==> src/rtl/calc_pkg.sv <==
// Shared definitions for the calculator operand-entry path: key codes,
// entry-sequencer state encoding and the default operand magnitude limit.
package calc_pkg;

  // Largest operand magnitude accepted by default; operands are 7-bit magnitudes.
  localparam int MAX_MAG_DEFAULT = 127;

  // Non-digit key codes. Codes 0-9 are digits; E and F are unused.
  localparam logic [3:0] KEY_SIGN = 4'hA;
  localparam logic [3:0] KEY_PLUS = 4'hB;
  localparam logic [3:0] KEY_EQ   = 4'hC;
  localparam logic [3:0] KEY_CLR  = 4'hD;

  // Entry sequencer states; the encoding is exported for the display mux.
  typedef enum logic [1:0] {
    ST_ENTER_A = 2'd0,
    ST_ENTER_B = 2'd1,
    ST_DONE    = 2'd2,
    ST_ILLEGAL = 2'd3
  } calc_state_t;

  // True for the decimal digit keys 0-9.
  function automatic logic is_digit(input logic [3:0] code);
    return (code <= 4'd9);
  endfunction

endpackage

==> src/rtl/dec_accum.sv <==
// Decimal digit accumulator: appends one digit to a magnitude and rejects the
// result if it would exceed MAX_MAG. Purely combinational; shared by A and B.
module dec_accum
  import calc_pkg::*;
#(
  parameter int MAX_MAG = MAX_MAG_DEFAULT
) (
  input  logic [6:0] mag,
  input  logic [3:0] digit,
  output logic [6:0] next_mag,
  output logic       reject
);

  // 11 bits holds the worst case 127*10 + 9 = 1279 without wrapping.
  logic [10:0] cand;

  // Form mag*10 + digit and keep the old magnitude when it is out of range.
  always_comb begin
    cand     = (11'(mag) * 11'd10) + 11'(digit);
    reject   = (cand > 11'(MAX_MAG));
    next_mag = reject ? mag : cand[6:0];
  end

endmodule

==> src/rtl/calc_operand_entry.sv <==
// Keypad operand-entry sequencer. Accumulates decimal keys into two
// sign-magnitude operands and presents them, frozen and flagged valid, to the
// signed adder once '=' is pressed.
module calc_operand_entry
  import calc_pkg::*;
#(
  parameter int MAX_MAG = MAX_MAG_DEFAULT
) (
  input  logic       Clk,
  input  logic       Rst,
  input  logic       Key_Valid,
  input  logic [3:0] Key_Code,
  output logic [7:0] A,
  output logic [7:0] B,
  output logic       Sign_A,
  output logic       Sign_B,
  output logic       Op_Valid,
  output logic       Entry_Err,
  output logic [1:0] State
);

  calc_state_t state_reg;
  logic [6:0]  a_reg;
  logic [6:0]  b_reg;
  logic        sign_a_reg;
  logic        sign_b_reg;
  logic        op_valid_reg;
  logic        entry_err_reg;

  logic [6:0]  cur_mag;
  logic [6:0]  acc_next;
  logic        acc_reject;

  // Only the operand currently being entered feeds the shared accumulator.
  always_comb begin
    cur_mag = (state_reg == ST_ENTER_B) ? b_reg : a_reg;
  end

  dec_accum #(
    .MAX_MAG (MAX_MAG)
  ) u_dec_accum (
    .mag      (cur_mag),
    .digit    (Key_Code),
    .next_mag (acc_next),
    .reject   (acc_reject)
  );

  // Entry FSM with the operand, sign, valid and error registers.
  always_ff @(posedge Clk or negedge Rst) begin
    if (!Rst) begin
      state_reg     <= ST_ENTER_A;
      a_reg         <= '0;
      b_reg         <= '0;
      sign_a_reg    <= 1'b0;
      sign_b_reg    <= 1'b0;
      op_valid_reg  <= 1'b0;
      entry_err_reg <= 1'b0;
    end else if (state_reg == ST_ILLEGAL ||
                 (Key_Valid && Key_Code == KEY_CLR)) begin
      // Illegal-state recovery and the clear key both behave like reset.
      state_reg     <= ST_ENTER_A;
      a_reg         <= '0;
      b_reg         <= '0;
      sign_a_reg    <= 1'b0;
      sign_b_reg    <= 1'b0;
      op_valid_reg  <= 1'b0;
      entry_err_reg <= 1'b0;
    end else if (Key_Valid) begin
      case (state_reg)
        ST_ENTER_A: begin
          if (is_digit(Key_Code)) begin
            if (acc_reject) entry_err_reg <= 1'b1;
            else            a_reg         <= acc_next;
          end else if (Key_Code == KEY_SIGN) begin
            sign_a_reg <= ~sign_a_reg;
          end else if (Key_Code == KEY_PLUS) begin
            // B and its sign are already zero here, so no clearing is needed.
            state_reg <= ST_ENTER_B;
          end
        end
        ST_ENTER_B: begin
          if (is_digit(Key_Code)) begin
            if (acc_reject) entry_err_reg <= 1'b1;
            else            b_reg         <= acc_next;
          end else if (Key_Code == KEY_SIGN) begin
            sign_b_reg <= ~sign_b_reg;
          end else if (Key_Code == KEY_EQ) begin
            state_reg    <= ST_DONE;
            op_valid_reg <= 1'b1;
          end
        end
        ST_DONE: begin
          // Only a digit leaves DONE; it seeds A and starts a fresh calculation.
          if (is_digit(Key_Code)) begin
            state_reg     <= ST_ENTER_A;
            a_reg         <= {3'b000, Key_Code};
            sign_a_reg    <= 1'b0;
            b_reg         <= '0;
            sign_b_reg    <= 1'b0;
            op_valid_reg  <= 1'b0;
            entry_err_reg <= 1'b0;
          end
        end
        default: begin
          state_reg <= ST_ENTER_A;
        end
      endcase
    end
  end

  // Outputs come straight from registers; bit 7 of each magnitude is always 0.
  always_comb begin
    A         = {1'b0, a_reg};
    B         = {1'b0, b_reg};
    Sign_A    = sign_a_reg;
    Sign_B    = sign_b_reg;
    Op_Valid  = op_valid_reg;
    Entry_Err = entry_err_reg;
    State     = state_reg;
  end

endmodule

==> config.mk <==
export PLATFORM = ihp-sg13g2
export DESIGN_NAME = calc_operand_entry
export DESIGN_NICKNAME = d
export VERILOG_FILES = /design/src/rtl/calc_pkg.sv /design/src/rtl/dec_accum.sv /design/src/rtl/calc_operand_entry.sv
export SDC_FILE = /design/constraint.sdc
export NUM_CORES = 1
export LEC_CHECK = 0
export BUFFER_PORTS_ARGS = -buffer_cell sg13g2_buf_2
export CORE_MARGIN = 20
export CORE_UTILIZATION = 45
export CTS_CLUSTER_DIAMETER = 80
export CTS_CLUSTER_SIZE = 6
export DETAILED_ROUTE_END_ITERATION = 8
export PLACE_DENSITY = 0.72
export REMOVE_ABC_BUFFERS = 1
export SYNTH_ARGS = -nofsm -noshare
export SYNTH_HDL_FRONTEND = slang
export SYNTH_SLANG_ARGS = --single-unit
==> constraint.sdc <==
create_clock -name Clk -period 3.9 [get_ports Clk]
set_input_delay 0.78 -clock Clk [delete_from_list [all_inputs] [get_ports Clk]]
set_output_delay 0.78 -clock Clk [all_outputs]
set_load 0.02 [all_outputs]
==> run_results.csv, run 1 <==
group,metric,value,unit
outcome,outcome,"complete, no violations",
worst_hold_path,holdCritStartpoint,"Op_Valid",
floorplan,core,6130,sq um
worst_setup_path,crit_slowest_cell,"a21oi_1",
global_route,grt_max_degree,9,
worst_setup_path,critPathArrivalTime,2.31,ns
worst_setup_path,r2r_start,"State[0]",
clocking,clkLatencyLatePin,0.19,ns
finish,final_cell_mix,"26 x nand2_1, 26 x buf_2, 25 x o21ai_1",
synthesis,netlist_area,2980,sq um
synthesis,ys_types,33,
global_route,grt_usage,5.92,%
clocking,clkTransAtPathRegs,0.04,ns
detailed_routing,ant_nets,0,
timing,tightestPinTransition,0.319,ns
worst_setup_path,worstSetupStartpointType,"input port",
timing,min_period,2.24,ns
detailed_routing,wl_metal4,91,um
worst_setup_path,worst_r2r_endpoint,"a_reg[2]",
finish,nNetsFinal,259,
pwr,sw_frac_of_total,39.7,%
clocking,htree_num_levels,2,
global_route,grt_pass1_wl,9630,um
synthesis,synthCells,216,
worst_setup_path,slowest_delay,0.23,ns
clocking,cts_resized,0,
detailed_routing,drt_pass1_iterations,4,
timing,slew-limit-headroom,87.3,%
detailed_routing,vias,1558,
finish,utilization,53.3,%
finish,n_antenna_cell,0,
pwr,comb_power_share,55.1,%
finish,syn_to_final_growth,9.75,%
finish,multi_input_area,1810,sq um
floorplan,io_pins,29,
timing,slew_viol_final,0,
timing,rsz0062_at_grt,"no",
clocking,cts_hold_buffers,0,
run,max_cap_viol_count,0,
clocking,cts_root_buffer,"buf_4",
pwr,switchingPower,504,uW
worst_setup_path,path_cells,"buf_2, buf_1, o21ai_1, nand2_1, nand2_1, a21oi_1, inv_1, a21oi_1, buf_1, mux2_1",
finish,seqCellArea,980,sq um
finish,drive_gt1_share,14.4,%
global_route,grt_antenna_before_repair,0,
worst_setup_path,crit_required,3.97,ns
detailed_routing,drtIter0Drc,102,
pwr,pwr-share-seq,37.7,%
synthesis,ys.flop_type,"dfrbpq_1",
worst_setup_path,end_kind,"flip-flop",
synthesis,yosysSeqAreaShare,32.9,%
timing,drv_fanout,0,
synthesis,synth_seq_cells,20,
detailed_routing,drcViolationCount,0,
pwr,p_leak,191,nW
timing,fmax,0.446,GHz
worst_hold_path,hold_class,"reg -> reg",
detailed_routing,dr_wl_metal3,2980,um
place,place.gp.congestion,0.509,
pwr,p_per_area,389,nW/um^2
floorplan,start_util,48.6,%
global_route,grt_pass1_vias,1566,
timing,skew,0.00512,ns
pwr,ir_drop,0.00244,V
detailed_routing,wl,6000,um
clocking,cts_tree,"built",
clocking,cts_made_buffers,5,
worst_hold_path,hold_depth,2,
floorplan,tapCellCount,0,
worst_setup_path,rr_worst_depth,10,
global_route,overflow,0,
timing,setup_viol_count_final,0,
worst_setup_path,worstPathMaxFanout,8,
worst_setup_path,path_class,"in -> reg",
timing,post-route-period-util,57.5,%
worst_hold_path,whs_endpoint,"Op_Valid",
pwr,p_int,766,uW
worst_setup_path,reg2reg_slack,1.85,ns
clocking,post-cts-setup-buffers,0,
finish,fillers,368,
detailed_routing,vias_per_cell,6.23,
pwr,clkPwrFrac,7.2,%
timing,finalSetupTns,0,ns
clocking,clockBufferDepth,2,
clocking,numClockSinks,20,
floorplan,num_rows,20,
synthesis,avgSynthCellArea,13.8,sq um
floorplan,fp.dieArea,14700,sq um
floorplan,die_h,121,um
timing,hold_viol,0,
detailed_routing,wl_per_cell,24.0,um
place,dpl.hpwl,4780,um
synthesis,ys_warn_count,1,
detailed_routing,metal2_length,2930,um
floorplan,die_w,121,um
place,io_buffers,26,
per-stage QoR:
step           power (mW)  hold slack (ns)  area, sq um  instances  setup slack (ns)
6_report             1.27            0.308         3270        250              1.66
5_1_grt              1.37            0.337         3270        250              1.54
4_1_cts              1.28            0.309         3270        250              1.68
3_5_place_dp         1.18            0.291         3200        245              1.48
3_3_place_gp         1.17            0.300         3200        245              1.61
2_1_floorplan       0.977            0.326         2860        206              1.95
Yosys cell counts (2+ instances only):
library cell | instances | share of area, %
nand2_1 | 26 | 6.3
o21ai_1 | 25 | 7.6
dfrbpq_1 | 20 | 33
mux2_1 | 16 | 9.8
nor2_1 | 15 | 3.7
a21oi_1 | 14 | 4.3
nand3_1 | 13 | 4.0
inv_1 | 12 | 2.2
xnor2_1 | 10 | 4.9
and2_1 | 9 | 2.7
buf_1 | 8 | 2.0
nor2b_1 | 6 | 1.8
a21o_1 | 5 | 2.1
xor2_1 | 5 | 2.4
nand2b_1 | 4 | 1.2
nand4_1 | 3 | 1.1
or2_1 | 3 | 0.91
a22oi_1 | 2 | 0.73
and3_1 | 2 | 0.85
and4_1 | 2 | 0.98
buf_8 | 2 | 1.6
nand3b_1 | 2 | 0.85
nor3_1 | 2 | 0.61
logic make-up (layout without fill, tap and decap cells):
| family | Yosys count | in the layout | synth area share [%] |
|---|---|---|---|
| buffers and inverters | 23 | 56 | 6.22 |
| muxes | 17 | 17 | 10.4 |
| other | 1 | 2 | 0.244 |
| xor gates and xnor gates | 15 | 15 | 7.31 |
| AOI/OAI and AO/OA | 47 | 47 | 15.2 |
| DFF | 20 | 20 | 32.9 |
| and+or+nand+nor | 93 | 93 | 27.7 |
layer usage:
metal,up-vias,track usage (%),share of wire [%]
Metal3,18,10.4,50
Metal5,-,0,0
Metal2,719,13.6,49
Metal1,821,-,-
Metal4,0,0,1.5
critical path: cells and delay by family:
family | cells | cell delay [ns]
mux | 1 | 0.19
compound gates | 3 | 0.61
buf+inv | 4 | 0.58
simple gates | 2 | 0.16
power by group through the flow:
stage | clock network [mW] | logic [mW] | registers, mW
after detailed placement | 0 | 0.695 | 0.485
after global routing | 0.102 | 0.770 | 0.493
final | 0.0912 | 0.700 | 0.479
after floorplan | 0 | 0.457 | 0.520
after global placement | 0 | 0.691 | 0.484
after CTS | 0.0933 | 0.701 | 0.481
worst max path at each step:
stage | slack, ns | to | start
6_report | 1.66 | a_reg[2] | Key_Code[3]
4_1_cts | 1.68 | a_reg[2] | Key_Code[3]
2_1_floorplan | 1.95 | a_reg[2] | Key_Code[1]
3_5_place_dp | 1.48 | a_reg[2] | Key_Code[3]
5_1_grt | 1.54 | a_reg[2] | Key_Code[3]
3_3_place_gp | 1.61 | a_reg[2] | Key_Code[3]
layout make-up:
class | instances | area share (%)
clock buffer | 5 | 2.22
tie | 2 | 0.444
sequential | 20 | 30.0
multi-input combinational | 172 | 55.2
timing repair buffer | 39 | 10.1
inverter | 12 | 2.00
Power figures use the tool's default switching activity.
==> run 2: changes to the inputs <==
clock period = 2.15 ns   (was 3.9 ns; I/O delays follow)
==> run_results.csv, run 2 (synthesized netlist as in run 1, its figures left out) <==
group,metric,value,unit
finish,drive_gt1_share,15.0,%
worst_hold_path,hold_depth,2,
detailed_routing,dr_wl_metal3,3040,um
clocking,numClockSinks,20,
worst_setup_path,worstSetupStartpointType,"flip-flop",
detailed_routing,metal2_length,3130,um
detailed_routing,wl,6370,um
clocking,clockBufferDepth,2,
clocking,cts_resized,0,
worst_setup_path,r2r_start,"State[1]",
clocking,cts_root_buffer,"buf_4",
worst_hold_path,hold_class,"reg -> reg",
clocking,clkLatencyLatePin,0.19,ns
pwr,p_leak,188,nW
floorplan,fp.dieArea,14700,sq um
finish,fin_cells,254,
worst_setup_path,reg2reg_slack,0.26,ns
place,placed_cell_area,3230,sq um
timing,setup_viol_count_final,0,
timing,skew,0.00515,ns
clocking,post-cts-setup-buffers,0,
global_route,grt_usage,6.33,%
clocking,cts_hold_buffers,0,
worst_setup_path,end_kind,"flip-flop",
floorplan,tapCellCount,0,
timing,drv_fanout,0,
finish,final_cell_mix,"28 x buf_2, 26 x nand2_1, 25 x o21ai_1",
timing,whs,0.300,ns
worst_setup_path,crit_required,2.22,ns
timing,finalSetupTns,0,ns
pwr,p_per_area,706,nW/um^2
worst_hold_path,holdCritStartpoint,"Op_Valid",
clocking,clkTransAtPathRegs,0.04,ns
worst_setup_path,path_class,"reg -> reg",
detailed_routing,top_layer_used,"Metal4",
detailed_routing,drcViolationCount,0,
finish,mostFrequentLayoutCell,"buf_2",
clocking,htree_num_levels,2,
timing,setup_slack,0.261,ns
place,place_worst_setup_slack,0.217,ns
detailed_routing,vias,1556,
floorplan,io_pins,29,
timing,fmax,0.529,GHz
timing,slew_viol_final,0,
worst_hold_path,whs_endpoint,"Op_Valid",
timing,min_period,1.89,ns
floorplan,die_h,121,um
worst_setup_path,worst_r2r_endpoint,"a_reg[2]",
floorplan,num_rows,20,
global_route,grt_pass1_wl,10200,um
finish,syn_to_final_growth,10.8,%
outcome,outcome,"complete, no violations",
timing,tightestPinTransition,0.266,ns
global_route,overflow,0,
place,place.gp.congestion,0.543,
detailed_routing,wl_metal4,203,um
run,max_cap_viol_count,0,
detailed_routing,ant_nets,0,
place,placed_cells,249,
detailed_routing,drtIter0Drc,94,
place,dpl.hpwl,5120,um
floorplan,core,6130,sq um
detailed_routing,drt_pass1_iterations,4,
finish,nNetsFinal,263,
timing,hold_viol,0,
place,io_buffers,26,
global_route,grt_antenna_before_repair,0,
worst_setup_path,rr_worst_depth,8,
worst_setup_path,critPathArrivalTime,1.96,ns
timing,post-route-period-util,87.9,%
finish,fin_area,3300,sq um
detailed_routing,wl_per_cell,25.1,um
timing,rsz0062_at_grt,"no",
global_route,grt_max_degree,9,
global_route,grt_pass1_vias,1623,
worst_setup_path,crit_start,"State[1]",
clocking,cts_made_buffers,5,
finish,n_antenna_cell,0,
worst_setup_path,worstPathMaxFanout,8,
timing,slew-limit-headroom,89.4,%
floorplan,start_util,48.6,%
clocking,cts_tree,"built",
detailed_routing,vias_per_cell,6.13,
pwr,ir_drop,0.00528,V
floorplan,die_w,121,um
run 2: changes by cell type in the layout (fill, tap and decap cells not counted), sizes merged:
| cell | previous run | this run |
|---|---|---|
| buf | 44 | 48 |
run 2: cell type report:
cell class	instances	area, sq um
Tie cell	2	14.5
Multi-Input combinational cell	172	1810
Clock buffer	5	72.6
Inverter	12	65.3
Timing Repair Buffer	43	363
Sequential cell	20	980
Fill cell	381	2830
run 2: through the flow:
step,utilization (%),total power [mW]
3_3_place_gp,52.6,2.14
4_1_cts,53.8,2.34
2_1_floorplan,-,1.77
6_report,53.8,2.33
5_1_grt,53.8,2.50
3_5_place_dp,52.6,2.16
run 2: layer usage:
metal | up-vias | global-route usage, %
Metal5 | - | 0
Metal4 | 0 | 0.131
Metal3 | 41 | 10.8
Metal2 | 689 | 14.8
Metal1 | 826 | -
run 2: report_power, final:
group | switching, mW | total [mW] | internal, mW
Combinational | 0.723 | 1.30 | 0.574
Clock | 0.0817 | 0.167 | 0.0855
Sequential | 0.130 | 0.866 | 0.735
run 2: worst max path at each step:
| stage | to | slack, ns |
|---|---|---|
| floorplan | a_reg[6] | 0.38 |
| global placement | a_reg[2] | 0.31 |
| detailed placement | a_reg[2] | 0.22 |
| CTS | a_reg[2] | 0.26 |
| global route | a_reg[2] | 0.1 |
| finish | a_reg[2] | 0.26 |
run 2: worst max-delay path, stage by stage (launching register included):
cell,delay [ns]
dfrbpq_1,0.22
nand2b_2,0.24
mux2_2,0.23
a221oi_1,0.19
nand4_1,0.28
nand3b_1,0.10
a21oi_1,0.18
buf_1,0.17
mux2_1,0.15
